Note: the PDK is modified. The flow below ran on IHP SG13G2 with a modified .lib file, in which the cells' delays, pin capacitances and power were randomly rescaled. The results are therefore not those of the original IHP SG13G2. The other PDK files (.lef, .gds, wire RC) are unchanged.

**config.mk**
```make
export PLATFORM = ihp-sg13g2
export DESIGN_NAME = ssram_arb2
export DESIGN_NICKNAME = d
export VERILOG_FILES = /design/src/rtl/ssram_arb2.sv
export SDC_FILE = /design/constraint.sdc
export NUM_CORES = 1
export LEC_CHECK = 0
export BUFFER_PORTS_ARGS = -buffer_cell sg13g2_buf_2
export CORE_AREA = 20 20 110 122
export CTS_CLUSTER_DIAMETER = 60
export DETAILED_ROUTE_END_ITERATION = 7
export DIE_AREA = 0 0 130 142
export LIB_FILES = /design/modified/sg13g2_stdcell_typ_1p20V_25C.lib
export PLACE_DENSITY = 0.87
export RECOVER_POWER = 100
export SLEW_MARGIN = 20
export SYNTH_ARGS = -nofsm -noshare
export SYNTH_HDL_FRONTEND = slang
export SYNTH_SLANG_ARGS = --single-unit
```
**constraint.sdc**
```tcl
create_clock -name clk_i -period 1.5 [get_ports clk_i]
set_input_delay 0.075 -clock clk_i [delete_from_list [all_inputs] [get_ports clk_i]]
set_output_delay 0.075 -clock clk_i [all_outputs]
set_load 0.05 [all_outputs]
```
**src/rtl/ssram_arb2.sv**
```systemverilog
// Two-initiator arbiter onto a single SSRAM-style target: zero-latency request mux with
// round-robin/lock arbitration, in-order owner FIFO for response routing, orphan detection.
module ssram_arb2 #(
  parameter int C_OSTD_DEPTH = 4
) (
  input  logic        clk_i,
  input  logic        resetb_i,
  input  logic        clk_en_i,
  // initiator 0: instruction, read-only
  output logic        i0reqready_o,
  input  logic        i0reqvalid_i,
  input  logic [31:0] i0reqaddr_i,
  input  logic        i0rspready_i,
  output logic        i0rspvalid_o,
  output logic        i0rsprerr_o,
  output logic [31:0] i0rspdata_o,
  // initiator 1: data
  output logic        i1reqready_o,
  input  logic        i1reqvalid_i,
  input  logic        i1reqdvalid_i,
  input  logic [1:0]  i1reqsize_i,
  input  logic [31:0] i1reqaddr_i,
  input  logic [31:0] i1reqdata_i,
  input  logic        i1rspready_i,
  output logic        i1rspvalid_o,
  output logic        i1rsprerr_o,
  output logic [31:0] i1rspdata_o,
  // target
  input  logic        treqready_i,
  output logic        treqvalid_o,
  output logic        treqdvalid_o,
  output logic [1:0]  treqsize_o,
  output logic [31:0] treqaddr_o,
  output logic [31:0] treqdata_o,
  output logic        trspready_o,
  input  logic        trspvalid_i,
  input  logic        trsprerr_i,
  input  logic [31:0] trspdata_i,
  output logic        orphan_o
);

  localparam int PW = $clog2(C_OSTD_DEPTH);
  localparam int CW = PW + 1;

  typedef enum logic {OPEN = 1'b0, LOCKED = 1'b1} arb_st_t;

  typedef struct packed {
    logic        dvalid;
    logic [1:0]  size;
    logic [31:0] addr;
    logic [31:0] data;
  } req_t;

  arb_st_t                 locked_q;
  logic                    lockown_q;
  logic                    last_q;
  logic [C_OSTD_DEPTH-1:0] own_mem;
  logic [PW-1:0]           wptr_q;
  logic [PW-1:0]           rptr_q;
  logic [CW-1:0]           cnt_q;
  logic                    orphan_q;

  logic act, own, gvalid, full, empty, head;
  logic push, pop, rsp_acc, orphan_set;
  req_t req0, req1, treq;

  // reset and clock-enable both silence every handshake output
  assign act   = clk_en_i & resetb_i;
  assign full  = (cnt_q == CW'(C_OSTD_DEPTH));
  assign empty = (cnt_q == '0);
  assign head  = own_mem[rptr_q];

  always_comb begin
    own = 1'b0;
    if (locked_q == LOCKED)
      own = lockown_q;
    else if (i0reqvalid_i && i1reqvalid_i)
      own = ~last_q;
    else if (i1reqvalid_i)
      own = 1'b1;
  end

  always_comb begin
    req0 = '{dvalid: 1'b0, size: 2'b10, addr: i0reqaddr_i, data: 32'h0};
    req1 = '{dvalid: i1reqdvalid_i, size: i1reqsize_i, addr: i1reqaddr_i, data: i1reqdata_i};
    treq = own ? req1 : req0;
  end

  assign gvalid       = own ? i1reqvalid_i : i0reqvalid_i;
  assign treqvalid_o  = act & gvalid & ~full;
  assign treqdvalid_o = treq.dvalid;
  assign treqsize_o   = treq.size;
  assign treqaddr_o   = treq.addr;
  assign treqdata_o   = treq.data;

  // full blocks acceptance even when a pop lands this cycle: no response-to-request path
  assign i0reqready_o = act & ~own & treqready_i & ~full;
  assign i1reqready_o = act &  own & treqready_i & ~full;
  assign push         = treqvalid_o & treqready_i;

  assign trspready_o  = act & (empty | (head ? i1rspready_i : i0rspready_i));
  assign i0rspvalid_o = act & ~empty & ~head & trspvalid_i;
  assign i1rspvalid_o = act & ~empty &  head & trspvalid_i;
  assign i0rsprerr_o  = ~empty & ~head & trsprerr_i;
  assign i1rsprerr_o  = ~empty &  head & trsprerr_i;
  assign i0rspdata_o  = (~empty & ~head) ? trspdata_i : 32'h0;
  assign i1rspdata_o  = (~empty &  head) ? trspdata_i : 32'h0;

  assign rsp_acc    = trspvalid_i & trspready_o;
  assign pop        = rsp_acc & ~empty;
  assign orphan_set = rsp_acc & empty;
  assign orphan_o   = orphan_q;

  always_ff @(posedge clk_i) begin
    if (!resetb_i) begin
      locked_q  <= OPEN;
      lockown_q <= 1'b0;
      last_q    <= 1'b1;
      wptr_q    <= '0;
      rptr_q    <= '0;
      cnt_q     <= '0;
      orphan_q  <= 1'b0;
    end else if (clk_en_i) begin
      case (locked_q)
        OPEN: if (treqvalid_o && !treqready_i) begin
          locked_q  <= LOCKED;
          lockown_q <= own;
        end
        LOCKED: if (push) locked_q <= OPEN;
        default: locked_q <= OPEN;
      endcase
      if (push) begin
        last_q <= own;
        wptr_q <= wptr_q + 1'b1;
      end
      if (pop) rptr_q <= rptr_q + 1'b1;
      case ({push, pop})
        2'b10:   cnt_q <= cnt_q + 1'b1;
        2'b01:   cnt_q <= cnt_q - 1'b1;
        default: cnt_q <= cnt_q;
      endcase
      if (orphan_set) orphan_q <= 1'b1;
    end
  end

  // owner storage needs no reset: entries are only read while the count says they are live
  always_ff @(posedge clk_i) begin
    if (resetb_i && clk_en_i && push) own_mem[wptr_q] <= own;
  end

endmodule
```
**ihp-sg13g2_excerpts/config.mk**
```make
# Excerpt of ihp-sg13g2/config.mk
# The design's config.mk overrides what is set with ?=.
export DONT_USE_CELLS += \
sg13g2_lgcp_1 \
sg13g2_sighold \
sg13g2_slgcp_1 \
sg13g2_dfrbp_2
export IO_PLACER_V ?= Metal2
export IO_PLACER_H ?= Metal3
export CORE_MARGIN ?= 17.5
export PLACE_DENSITY ?= 0.65
export MIN_ROUTING_LAYER    ?= Metal2
export MAX_ROUTING_LAYER    ?= Metal5
```
**ihp-sg13g2_excerpts/tech.lef**
```lef
# Excerpt of ihp-sg13g2/lef/sg13g2_tech.lef
LAYER Metal2
  TYPE ROUTING ;
  DIRECTION VERTICAL ;
  PITCH 0.48 ;
  WIDTH 0.20 ;
END Metal2
LAYER Metal3
  TYPE ROUTING ;
  DIRECTION HORIZONTAL ;
  PITCH 0.42 ;
  WIDTH 0.20 ;
END Metal3
LAYER Metal4
  TYPE ROUTING ;
  DIRECTION VERTICAL ;
  PITCH 0.48 ;
  WIDTH 0.20 ;
END Metal4
LAYER Metal5
  TYPE ROUTING ;
  DIRECTION HORIZONTAL ;
  PITCH 0.42 ;
  WIDTH 0.20 ;
END Metal5
# Excerpt of ihp-sg13g2/lef/sg13g2_stdcell.lef
SITE CoreSite
  CLASS CORE ;
  SIZE 0.48 BY 3.78 ;
END CoreSite
```
**ihp-sg13g2_excerpts/setRC.tcl**
```tcl
# Excerpt of ihp-sg13g2/setRC.tcl
# kohm/um and pF/um, for estimates until the routed wires are extracted.
set_layer_rc -layer Metal2 -resistance 2.53519E-03 -capacitance 1.69121E-04
set_layer_rc -layer Metal3 -resistance 1.54329E-03 -capacitance 1.82832E-04
set_layer_rc -layer Metal4 -resistance 6.31424E-04 -capacitance 1.66454E-04
set_layer_rc -layer Metal5 -resistance 6.84051E-04 -capacitance 8.57431E-05
set_wire_rc -signal -resistance 2.07259E-03 -capacitance 1.73072E-04
set_wire_rc -clock -resistance 2.48603E-03 -capacitance 1.44812E-04
```
**ihp-sg13g2_excerpts/modified/cells.lib**
```liberty
/* modified .lib: these are not the original PDK's values */
/* Excerpt of the modified library that the flow read. It holds, for a selection of cell families,
   the type with the most instances after synthesis (run 1). It also covers part of the worst setup
   path after layout (run 1). Some of that path's arcs have their delay table, with only the index
   points near the path's slews and loads. Of an arc's conditions, only those that set its delay on
   the path are kept. Further tables are examples, with their first few index points only. Other
   cells, attributes and tables are omitted. */
/* /design/modified/sg13g2_stdcell_typ_1p20V_25C.lib (modified) */
library (sg13g2_stdcell_typ_1p20V_25C) {
  delay_model : table_lookup;
  capacitive_load_unit (1,pf);
  leakage_power_unit : "1pW";
  time_unit : "1ns";
  voltage_unit : "1V";
  input_threshold_pct_fall : 50;
  input_threshold_pct_rise : 50;
  nom_voltage : 1.2;
  output_threshold_pct_fall : 50;
  output_threshold_pct_rise : 50;
  slew_lower_threshold_pct_fall : 20;
  slew_lower_threshold_pct_rise : 20;
  slew_upper_threshold_pct_fall : 80;
  slew_upper_threshold_pct_rise : 80;
  power_lut_template (POWER_7x7ds1) {
    variable_1 : input_transition_time;
    variable_2 : total_output_net_capacitance;
  }
  lu_table_template (TIMING_DELAY_7x7ds1) {
    variable_1 : input_net_transition;
    variable_2 : total_output_net_capacitance;
  }
  power_lut_template (passive_POWER_7x1ds1) {
    variable_1 : input_transition_time;
  }
  cell (sg13g2_a21oi_1) {
    area : 9.072;
    cell_leakage_power : 89.2921;
    pin (Y) {
      direction : "output";
      function : "!((A1*A2)+B1)";
      timing () {
        related_pin : "A1";
        timing_sense : negative_unate;
        timing_type : combinational;
        cell_rise (TIMING_DELAY_7x7ds1) {
          index_1 ("0.0186, 0.0966");
          index_2 ("0.001, 0.0234, 0.039");
          values ( \
            "0.0487866, 0.185851, 0.279485", \
            "0.0755537, 0.219608, 0.313684" \
          );
        }
      }
    }
    pin (A1) {
      direction : "input";
      capacitance : 0.00409893;
    }
    pin (A2) {
      direction : "input";
      capacitance : 0.00414731;
    }
    pin (B1) {
      direction : "input";
      capacitance : 0.00391447;
    }
  }
  cell (sg13g2_and2_1) {
    area : 9.072;
    cell_leakage_power : 103.208;
    pin (X) {
      direction : "output";
      function : "(A*B)";
      timing () {
        related_pin : "A";
        timing_sense : positive_unate;
        timing_type : combinational;
        cell_rise (TIMING_DELAY_7x7ds1) {
          index_1 ("0.0186, 0.0966, 0.174");
          index_2 ("0.001, 0.0234, 0.039");
          values ( \
            "0.0450823, 0.0918558, 0.121574", \
            "0.0669713, 0.114407, 0.144073", \
            "0.0813355, 0.129333, 0.159153" \
          );
        }
      }
      internal_power () {
        related_pin : "B";
        rise_power (POWER_7x7ds1) {
          index_1 ("0.0186, 0.0966, 0.174");
          index_2 ("0.001, 0.0234, 0.039");
          values ( \
            "0.00421153, 0.00442844, 0.00442971", \
            "0.00407866, 0.00427283, 0.00432475", \
            "0.00405445, 0.00421631, 0.00423505" \
          );
        }
      }
    }
    pin (A) {
      direction : "input";
      capacitance : 0.00266969;
    }
    pin (B) {
      direction : "input";
      capacitance : 0.00266293;
    }
  }
  cell (sg13g2_buf_1) {
    area : 7.2576;
    cell_leakage_power : 46.3331;
    pin (X) {
      direction : "output";
      function : "A";
      timing () {
        related_pin : "A";
        timing_sense : positive_unate;
        timing_type : combinational;
        cell_rise (TIMING_DELAY_7x7ds1) {
          index_1 ("0.0966, 0.174, 0.3294");
          index_2 ("0.0234, 0.039, 0.0648, 0.108, 0.18");
          values ( \
            "0.102967, 0.133084, 0.182636, 0.265667, 0.403771", \
            "0.117838, 0.147897, 0.197533, 0.280452, 0.418766", \
            "0.139866, 0.169868, 0.21928, 0.302102, 0.440282" \
          );
        }
        cell_fall (TIMING_DELAY_7x7ds1) {
          index_1 ("0.0186, 0.0966");
          index_2 ("0.039, 0.0648");
          values ( \
            "0.0985141, 0.138116", \
            "0.122189, 0.161822" \
          );
        }
      }
    }
    pin (A) {
      direction : "input";
      capacitance : 0.00332718;
    }
  }
  cell (sg13g2_dfrbpq_1) {
    area : 48.9888;
    cell_leakage_power : 178.681;
    pin (Q) {
      direction : "output";
      function : "IQ";
      timing () {
        related_pin : "CLK";
        timing_sense : non_unate;
        timing_type : rising_edge;
        cell_rise (TIMING_DELAY_7x7ds1) {
          index_1 ("0.0186, 0.0966");
          index_2 ("0.001, 0.0234");
          values ( \
            "0.101603, 0.144011", \
            "0.126024, 0.168806" \
          );
        }
      }
    }
    pin (CLK) {
      direction : "input";
      capacitance : 0.0034344;
      internal_power () {
        rise_power (passive_POWER_7x1ds1) {
          index_1 ("0.0186, 0.0966, 0.174");
          values ( \
            "0.00629668, 0.00607648, 0.00609153" \
          );
        }
      }
    }
    pin (D) {
      direction : "input";
      capacitance : 0.00176033;
    }
    pin (RESET_B) {
      direction : "input";
      capacitance : 0.00630746;
    }
    ff (IQ,IQN) {
      clear : "RESET_B'";
      clocked_on : "CLK";
      next_state : "D";
    }
  }
  cell (sg13g2_inv_1) {
    area : 5.4432;
    cell_leakage_power : 27.0914;
    pin (Y) {
      direction : "output";
      function : "!(A)";
      timing () {
        related_pin : "A";
        timing_sense : negative_unate;
        timing_type : combinational;
        cell_fall (TIMING_DELAY_7x7ds1) {
          index_1 ("0.0186, 0.0966");
          index_2 ("0.001, 0.0234");
          values ( \
            "0.0182931, 0.0663763", \
            "0.0365095, 0.108422" \
          );
        }
      }
    }
    pin (A) {
      direction : "input";
      capacitance : 0.00324022;
    }
  }
  cell (sg13g2_mux2_1) {
    area : 18.144;
    cell_leakage_power : 165.047;
    pin (X) {
      direction : "output";
      function : "(!S*A0)+(S*A1)";
      timing () {
        related_pin : "S";
        timing_sense : negative_unate;
        timing_type : combinational;
        when : "(A0 * !A1)";
        cell_fall (TIMING_DELAY_7x7ds1) {
          index_1 ("0.0966, 0.174, 0.3294");
          index_2 ("0.001, 0.0234");
          values ( \
            "0.0997554, 0.138038", \
            "0.112094, 0.150309", \
            "0.129794, 0.168063" \
          );
        }
      }
      internal_power () {
        related_pin : "S";
        rise_power (POWER_7x7ds1) {
          index_1 ("0.0186, 0.0966");
          index_2 ("0.001, 0.0234, 0.039");
          values ( \
            "0.00934907, 0.00974109, 0.00976942", \
            "0.00925499, 0.00962713, 0.00968728" \
          );
        }
      }
    }
    pin (A0) {
      direction : "input";
      capacitance : 0.00392058;
    }
    pin (A1) {
      direction : "input";
      capacitance : 0.0040673;
    }
    pin (S) {
      direction : "input";
      capacitance : 0.00712094;
    }
  }
  cell (sg13g2_nand3_1) {
    area : 9.072;
    cell_leakage_power : 57.542;
    pin (Y) {
      direction : "output";
      function : "!(A*B*C)";
      timing () {
        related_pin : "A";
        timing_sense : negative_unate;
        timing_type : combinational;
        cell_rise (TIMING_DELAY_7x7ds1) {
          index_1 ("0.0186, 0.0966");
          index_2 ("0.001, 0.0234, 0.039");
          values ( \
            "0.0176768, 0.0616772, 0.0915119", \
            "0.034013, 0.0913339, 0.122128" \
          );
        }
      }
    }
    pin (A) {
      direction : "input";
      capacitance : 0.00316775;
    }
    pin (B) {
      direction : "input";
      capacitance : 0.00331044;
    }
    pin (C) {
      direction : "input";
      capacitance : 0.00327709;
    }
  }
  cell (sg13g2_nor2_1) {
    area : 7.2576;
    cell_leakage_power : 38.974;
    pin (Y) {
      direction : "output";
      function : "!(A+B)";
      timing () {
        related_pin : "A";
        timing_sense : negative_unate;
        timing_type : combinational;
        cell_rise (TIMING_DELAY_7x7ds1) {
          index_1 ("0.0186, 0.0966, 0.174");
          index_2 ("0.001, 0.0234");
          values ( \
            "0.0239103, 0.0985627", \
            "0.037398, 0.116303", \
            "0.0447268, 0.131782" \
          );
        }
      }
    }
    pin (A) {
      direction : "input";
      capacitance : 0.00325353;
    }
    pin (B) {
      direction : "input";
      capacitance : 0.00312339;
    }
  }
  cell (sg13g2_o21ai_1) {
    area : 9.072;
    cell_leakage_power : 60.7872;
    pin (Y) {
      direction : "output";
      function : "!((A1+A2)*B1)";
      timing () {
        related_pin : "A2";
        timing_sense : negative_unate;
        timing_type : combinational;
        cell_rise (TIMING_DELAY_7x7ds1) {
          index_1 ("0.0186, 0.0966");
          index_2 ("0.001, 0.0234, 0.039");
          values ( \
            "0.0473719, 0.175255, 0.262226", \
            "0.0711969, 0.204114, 0.29137" \
          );
        }
      }
    }
    pin (A1) {
      direction : "input";
      capacitance : 0.00397843;
    }
    pin (A2) {
      direction : "input";
      capacitance : 0.00394191;
    }
    pin (B1) {
      direction : "input";
      capacitance : 0.00378736;
    }
  }
  cell (sg13g2_or2_1) {
    area : 9.072;
    cell_leakage_power : 70.0859;
    pin (X) {
      direction : "output";
      function : "(A+B)";
      timing () {
        related_pin : "A";
        timing_sense : positive_unate;
        timing_type : combinational;
        cell_rise (TIMING_DELAY_7x7ds1) {
          index_1 ("0.0186, 0.0966, 0.174");
          index_2 ("0.001, 0.0234");
          values ( \
            "0.062567, 0.135799", \
            "0.103819, 0.177631", \
            "0.130422, 0.205199" \
          );
        }
      }
    }
    pin (A) {
      direction : "input";
      capacitance : 0.00283906;
    }
    pin (B) {
      direction : "input";
      capacitance : 0.00264169;
    }
  }
  cell (sg13g2_tiehi) {
    area : 7.2576;
    cell_leakage_power : 40.6463;
    pin (L_HI) {
      direction : "output";
      function : "1";
    }
  }
  cell (sg13g2_xnor2_1) {
    area : 14.5152;
    cell_leakage_power : 126.599;
    pin (Y) {
      direction : "output";
      function : "!(A^B)";
      timing () {
        related_pin : "A";
        timing_sense : non_unate;
        timing_type : combinational;
        cell_rise (TIMING_DELAY_7x7ds1) {
          index_1 ("0.0186, 0.0966, 0.174");
          index_2 ("0.001, 0.0234, 0.039");
          values ( \
            "0.041885, 0.14354, 0.212787", \
            "0.0630921, 0.168309, 0.237837", \
            "0.0762663, 0.189703, 0.259831" \
          );
        }
      }
    }
    pin (A) {
      direction : "input";
      capacitance : 0.00843268;
    }
    pin (B) {
      direction : "input";
      capacitance : 0.00763247;
    }
  }
}
```
# results with the modified .lib
Use of the excerpt's cells after synthesis (run 1):

Cells by type
* and2_1: count 103, area 934.4 sq um
* mux2_1: count 38, area 689.5 sq um
* dfrbpq_1: count 15, area 734.8 sq um
* nor2_1: count 14, area 101.6 sq um
* buf_1: count 13, area 94.3 sq um
* inv_1: count 6, area 32.7 sq um
* a21oi_1: count 5, area 45.4 sq um
* nand3_1: count 5, area 45.4 sq um
* xnor2_1: count 3, area 43.5 sq um
* or2_1: count 3, area 27.2 sq um
* o21ai_1: count 2, area 18.1 sq um
* tiehi: count 1, area 7.3 sq um
* types not in the excerpt (14): count 31, area 344.7 sq um
* all cells: count 239, area 3119.0 sq um

Cell delays on the worst setup path of the routed design (run 1):

Extracted parasitics: loads include the wires, and delays are computed at the effective capacitance, not at the whole load.

* path type: register -> output
* clock arrival at the launching flip-flop: 0.1302 ns

Arc by arc
* dfrbpq_1: timing arc CLK->Q, edges rise->rise, input wire delay 0.0000 ns, slew at the input 0.0281 ns, fanout 2, output load 0.0080 pF, arc delay 0.1179 ns, output arrival 0.2481 ns
* inv_1: timing arc A->Y, edges rise->fall, input wire delay 0.0000 ns, slew at the input 0.0277 ns, fanout 4, output load 0.0169 pF, arc delay 0.0565 ns, output arrival 0.3046 ns
* o21ai_1: timing arc A2->Y, edges fall->rise, input wire delay 0.0001 ns, slew at the input 0.0536 ns, fanout 7, output load 0.0326 pF, arc delay 0.2396 ns, output arrival 0.5443 ns
* buf_1: timing arc A->X, edges rise->rise, input wire delay 0.0002 ns, slew at the input 0.2783 ns, fanout 8, output load 0.0351 pF, arc delay 0.1550 ns, output arrival 0.6995 ns
* buf_1: timing arc A->X, edges rise->rise, input wire delay 0.0002 ns, slew at the input 0.1031 ns, fanout 8, output load 0.0693 pF, arc delay 0.1921 ns, output arrival 0.8918 ns
* mux2_1: timing arc S->X, edges rise->fall, input wire delay 0.0007 ns, slew at the input 0.1971 ns, fanout 1, output load 0.0056 pF, arc delay 0.1225 ns, output arrival 1.0149 ns
* buf_1: timing arc A->X, edges fall->fall, input wire delay 0.0001 ns, slew at the input 0.0238 ns, fanout 1, output load 0.0589 pF, arc delay 0.1295 ns, output arrival 1.1445 ns

* data arrival time: 1.1462 ns
* data required time: 1.4250 ns
* setup slack: 0.2788 ns

# results with the modified .lib
==> out/qor.txt, run 1 <==
Fin util -> 63.9%
Antenna-violating nets left -> 0
GR Util All Layers -> 10.6%
CP max FO -> 8
Clk Latency, worst-skew pair -> 0.13 ns
CP Class -> reg2out
Rows -> 26
Hold crit path type -> in2reg
First-pass DRT Iterations -> 4
Worst-margin pin slew -> 0.303 ns
Port buffer count -> 280
RSZ-0062 raised after global routing -> no
First-pass GRT wire length -> 20600 um
Vias -> 2514
Post-Syn Area -> 0.00312 mm2
Post-synthesis sequential area ratio -> 23.6%
Clock buffer depth -> 2
DRC Markers -> 0
GRT overflow -> 0
Post-Syn Instances -> 239
Startpoint Class -> register
Fin. max-slew vios -> 0
CP required -> 1.42 ns
Per-cell routed wire length -> 27.0 um
Largest net degree at the start of global routing -> 9
Number of buffers created by CTS -> 5
Post-detailed-routing wire length -> 14700 um
Vias per inst -> 4.60
Pre-CTS setup slack -> 0.511 ns
Setup TNS Final -> 0 ns
Pleak -> 141 nW
Initial Util -> 35.4%
Peak supply drop -> 3.08 mV
Endpoint class of the critical path -> primary output
Die width -> 130 um
Post-Route Skew -> 0.00371 ns
Final hold slack -> 0.0670 ns
#FFs+latches synth -> 15
Post-synth cell types -> 26
Htree depth -> 2
Max frequency -> 819 MHz
Final worst-path cycle share -> 81.4%
CP arrival -> 1.15 ns
Slew headroom -> 87.9%
Vias in the first global route -> 2674
Hold Crit Depth -> 2
Max-fanout violation count -> 0
Die span in y -> 142 um
Mapped Avg Cell Area -> 13.1 um2
Die ar. -> 0.0185 mm2
Root Buffer -> buf_4
Outcome -> finished clean
DRT iter0 DRCs -> 74
Post-route worst setup slack -> 0.279 ns
Pwr/cell area -> 245 mW/mm2
Share of cells above drive strength 1 -> 28.0%
Area growth syn-to-layout -> 80.9%
Hold Violations, Final -> 0
Clock sink count -> 15
Ports -> 281
DP HPWL -> 13600 um
Yosys Warn Count -> 1
N_taps -> 0
N_diodes -> 0
Core box area -> 0.00882 mm2
CTS tree -> done
Initial antenna violation count -> 0
Finish-stage setup viols -> 0
Post-CTS sizing -> 0
Crit path time final -> 1.22 ns
Clock slew at reported path FFs -> 0.03 ns
Cts hold-fix bufs -> 0
Global placement routability congestion -> 0.655
Post-CTS Repair Setup Buffers -> 0
Maxcap violations -> 0
Final net count -> 688
Worst r2r path cells -> 6
## report_power, final
part           total (mW)  switching [mW]  internal, mW
clock network       0.223           0.112         0.111
logic               0.825           0.582         0.242
registers           0.335          0.0127         0.322
total                1.38           0.707         0.675
## cell usage in the layout, fill, tap and decap left out
cell type  count
a21o_1         1
a21oi_1        5
and2_1       103
buf_1        157
buf_2        147
buf_4          5
dfrbpq_1      15
inv_1          6
mux2_1        38
mux2_2         1
mux4_1         1
nand2_1        6
nand2b_1       4
nand3_1        5
nand3b_1       1
nand4_1        3
nor2_1        14
nor2b_1        2
nor3_1         5
nor4_1         1
o21ai_1        2
or2_1          3
or4_1          1
tiehi         15
xnor2_1        3
xor2_1         2
## cell type report
class	instances	area, um2
tie cells	15	109
flip-flops and latches	15	735
clock buffers	6	81.6
repair buffers	303	2460
inverters	6	32.7
multi-input cells	201	2220
fillers	555	3180
## metal layers
| layer | share of wire, % | up-vias | GRT usage [%] | wire [um] |
|---|---|---|---|---|
| Metal1 | - | 1382 | - | - |
| Metal3 | 49 | 20 | 18.1 | 7190 |
| Metal4 | 0.74 | 0 | 0 | 109 |
| Metal2 | 50 | 1112 | 25.5 | 7420 |
| Metal5 | 0 | - | 0 | 0 |
## Yosys cell counts (all sizes together)
library cell	count	area share (%)
mux2	39	23
xor2	2	0.93
nor2b	2	0.58
nand2b	4	1.2
a21oi	5	1.5
buf	16	3.9
and2	103	30
nand4	3	1.0
nor4	1	0.35
nor2	14	3.3
nand3b	1	0.41
tiehi	1	0.23
inv	6	1.0
nand3	5	1.5
a21o	1	0.41
nor3	5	1.5
mux4	1	1.2
or2	3	0.87
nand2	6	1.5
o21ai	2	0.58
or4	1	0.47
xnor2	3	1.4
dfrbpq	15	24
## sequential cells by signal, summed over array words and instances, names as in the netlist
name and flops:
cnt_q 3, last_q 1, locked_q 1, lockown_q 1
own_mem 4, rptr_q 2, orphan_o 1, wptr_q 2
## per-stage QoR
stage                     instances  power [mW]  area, um2
final                           546        1.38       5640
after global routing            546        1.45       5640
after CTS                       546        1.43       5900
after detailed placement        540        1.20       5820
after global placement          540        1.19       5820
after floorplan                 253       0.890       3220
## critical path: stages (launching register included)
cell	delay [ns]
dfrbpq_1	0.12
inv_1	0.06
o21ai_1	0.24
buf_1	0.15
buf_1	0.19
mux2_1	0.12
buf_1	0.13
## final timing paths
check / start / to / slack, ns
max: locked_q / treqaddr_o[21] / 0.28
max reg2reg: rptr_q[0] / cnt_q[2] / 0.50
min reg2reg: orphan_o / orphan_o / 0.20
min: resetb_i / last_q / 0.07
## kinds of logic after synthesis
family	share of synthesized area (%)
simple gates	42.5
mux	24.0
buf+inv	4.94
flops	23.6
compound gates	2.44
xor+xnor	2.33
other cells	0.233
Note: power is estimated with default switching activity, not from simulation.
==> run 2: changes to the inputs <==
- ABC_AREA: default -> 1
- CORE_AREA: 20 20 110 122 -> 20 20 115 128
- DIE_AREA: 0 0 130 142 -> 0 0 135 148
- PLACE_DENSITY: 0.87 -> 0.81
- clock period: 1.5 -> 1.25 ns (I/O delays scaled with it)
# results with the modified .lib
==> out/qor.txt, run 2 <==
First-pass GRT wire length -> 22200 um (was 20600 um)
CTS tree -> done (unchanged)
Post-Syn Instances -> 309 (was 239)
Min-delay src -> resetb_i (unchanged)
Final net count -> 758 (was 688)
Origin of the critical flop-to-flop path -> last_q (was rptr_q[0])
Cts hold-fix bufs -> 0 (unchanged)
Commonest cells after routing, fill and taps aside -> buf_1 (160), buf_2 (143), nor2_1 (93) (was buf_1 (157), buf_2 (147), and2_1 (103))
Wl on Metal2 -> 9130 um (was 7420 um)
Max frequency -> 940 MHz
Clock slew at reported path FFs -> 0.02 ns (was 0.03 ns)
Htree depth -> 2 (unchanged)
Largest net degree at the start of global routing -> 9 (unchanged)
Slew headroom -> 91.9% (was 87.9%)
Routed Metal4 length -> 481 um (was 109 um)
First-pass DRT Iterations -> 4 (unchanged)
Die ar. -> 0.0200 mm2 (was 0.0185 mm2)
Yosys Warn Count -> 1 (unchanged)
Crit path cell chain -> nor2_2 > inv_1 > nor2_2 > nor3_1 > inv_1 > buf_1 > buf_1 > nor2_1 > buf_1 (was inv_1 > o21ai_1 > buf_1 > buf_1 > mux2_1 > buf_1)
DRT iter0 DRCs -> 94 (was 74)
Hold Crit Depth -> 2 (unchanged)
Most common cell in the netlist -> nor2_1 (was and2_1)
Main area contributors after synthesis -> dfrbpq_1 (22%), nor2_1 (19%), mux2_1 (18%) (was and2_1 (30%), dfrbpq_1 (24%), mux2_1 (22%))
Area growth syn-to-layout -> 71.9% (was 80.9%)
N_diodes -> 0 (unchanged)
CP startpoint -> cnt_q[0] (was locked_q)
Commonest non-fill, non-tap cell in the layout -> buf_1 (unchanged)
Post-synthesis sequential area ratio -> 21.7% (was 23.6%)
DRC Markers -> 0 (unchanged)
Initial antenna violation count -> 0 (unchanged)
Share of cells above drive strength 1 -> 25.6% (was 28.0%)
Placed insts -> 610 (was 540)
Die width -> 135 um (was 130 um)
CP max stage delay -> 0.16 ns (was 0.24 ns)
Hold Path Sink -> last_q (unchanged)
GRT overflow -> 0 (unchanged)
Clock sink count -> 15 (unchanged)
Area leader, netlist -> dfrbpq_1 (was and2_1)
Rows -> 27 (was 26)
Vias in the first global route -> 2698 (was 2674)
DP HPWL -> 15100 um (was 13600 um)
Post-Route Skew -> 0.00228 ns (was 0.00371 ns)
Fin. max-slew vios -> 0 (unchanged)
CP most frequent cell -> buf_1 (unchanged)
Post-detailed-routing wire length -> 16100 um (was 14700 um)
Per-cell routed wire length -> 26.2 um (was 27.0 um)
Peak supply drop -> 3.82 mV (was 3.08 mV)
Antenna-violating nets left -> 0 (unchanged)
Port buffer count -> 280 (unchanged)
GR Util All Layers -> 10.4% (was 10.6%)
Post-Syn Area -> 0.00339 mm2 (was 0.00312 mm2)
Top cells by count, synth -> nor2_1 (89), inv_1 (52), nor2b_1 (39) (was and2_1 (103), mux2_1 (38), dfrbpq_1 (15))
Vias -> 2861 (was 2514)
Crit path buf inv count -> 5 (was 4)
R2R Setup Slk -> 0.24 ns (was 0.50 ns)
Pwr/cell area -> 267 mW/mm2 (was 245 mW/mm2)
Ports -> 281 (unchanged)
Outcome -> finished clean (unchanged)
Core box area -> 0.00965 mm2 (was 0.00882 mm2)
Initial Util -> 35.1% (was 35.4%)
RSZ-0062 raised after global routing -> no (unchanged)
Top reg by flops -> own_mem (unchanged)
Reg2reg end -> cnt_q[1] (was cnt_q[2])
Top-area cell type share of the netlist area -> 21.7% (was 30.0%)
Post-CTS sizing -> 0 (unchanged)
Vias per inst -> 4.64 (was 4.60)
CP delay by family, top -> buffers and inverters (unchanged)
N_taps -> 0 (unchanged)
Post-place instance area -> 0.00607 mm2 (was 0.00582 mm2)
Hold crit path type -> in2reg (unchanged)
Post-route insts no fill -> 616 (was 546)
Crit path max-delay cell type -> buf_1 (was o21ai_1)
Top_reg_cell synth -> dfrbpq_1 (unchanged)
Setup TNS Final -> 0 ns (unchanged)
Final worst-path cycle share -> 85.1%
Global placement routability congestion -> 0.597 (was 0.655)
#FFs+latches synth -> 15 (unchanged)
Mapped Avg Cell Area -> 11.0 um2 (was 13.1 um2)
Max FFs per register -> 4 (unchanged)
Worst-margin pin slew -> 0.203 ns (was 0.303 ns)
Pleak -> 157 nW (was 141 nW)
Endpoint class of the critical path -> primary output (unchanged)
Clk Latency, worst-skew pair -> 0.13 ns (about the same)
Maxcap violations -> 0 (unchanged)
CP arrival -> 1.00 ns (was 1.15 ns)
Worst r2r path cells -> 12 (was 6)
CP Class -> reg2out (unchanged)
CP max FO -> 8 (unchanged)
Finish-stage setup viols -> 0 (unchanged)
Startpoint Class -> register (unchanged)
Max-fanout violation count -> 0 (unchanged)
Crit path time final -> 1.06 ns
Largest registers -> own_mem x4, cnt_q x3 (unchanged)
Clock buffer depth -> 2 (unchanged)
Routed Metal3 length -> 6510 um (was 7190 um)
Post-CTS Repair Setup Buffers -> 0 (unchanged)
CP required -> 1.19 ns (was 1.42 ns)
Post-synth cell types -> 21 (was 26)
Fin util -> 60.4% (was 63.9%)
Die span in y -> 148 um (was 142 um)
Hold Violations, Final -> 0 (unchanged)
Number of buffers created by CTS -> 5 (unchanged)
Post-route cell area -> 0.00583 mm2 (was 0.00564 mm2)
# fillers -> 653 (was 555)
Root Buffer -> buf_4 (unchanged)
run 2: changes by cell type in the layout (fill, tap and decap cells not counted), moves of 4 or more:
cell | previous run | this run
nor3_1 | 5 | 22
mux2_1 | 38 | 33
nor2_2 | 0 | 4
nand2_1 | 6 | 14
inv_1 | 6 | 54
buf_2 | 147 | 143
nor2_1 | 14 | 93
and2_1 | 103 | 0
nor2b_1 | 2 | 39
run 2: kinds of logic (layout without fill, tap and decap cells):
group	Yosys count	after routing	synth area share, %
simple gates	181	181	45.1
buf+inv	73	366	13.6
mux	33	33	17.7
flops	15	15	21.7
compound gates	5	5	1.34
other cells	1	15	0.214
xor+xnor	1	1	0.428
run 2: cell type report:
class	instances	area [um2]	area share, %
Clock buffer	6	81.6	1.40
Inverter	58	327	5.60
Multi-Input combinational cell	220	2130	36.5
Sequential cell	15	735	12.6
Tie cell	15	109	1.87
Timing Repair Buffer	302	2450	42.0
run 2: worst max-delay path by stage:
stage / cells past startpoint / slack (ns) / end
CTS: 8 / 0.23 / treqdata_o[21]
finish: 9 / 0.19 / i1rspdata_o[5]
global route: 9 / 0.09 / i1rspdata_o[5]
detailed placement: 8 / 0.37 / treqdata_o[21]
global placement: 9 / 0.40 / i1rspdata_o[5]
floorplan: 10 / 0.47 / orphan_o
run 2: per-stage QoR:
step / power, mW / setup WS, ns / hold WS [ns]
final: 1.55 / 0.186 / 0.0568
after global routing: 1.64 / 0.0945 / 0.0537
after CTS: 1.61 / 0.229 / 0.0552
after detailed placement: 1.34 / 0.367 / 0.181
after global placement: 1.33 / 0.404 / 0.171
after floorplan: 1.00 / 0.469 / 0.118
run 2: metal layers:
metal	GRT usage [%]	vias to the layer above	part of all wire, %
Metal2	28.6	1239	57
Metal3	14.6	76	40
Metal4	0.258	2	3.0
Metal1	-	1544	-
Metal5	0	-	0.019
run 2: where the power goes:
| part | switching, mW | internal, mW | total [mW] |
|---|---|---|---|
| clock network | 0.129 | 0.133 | 0.262 |
| logic | 0.630 | 0.265 | 0.895 |
| registers | 0.0104 | 0.387 | 0.397 |
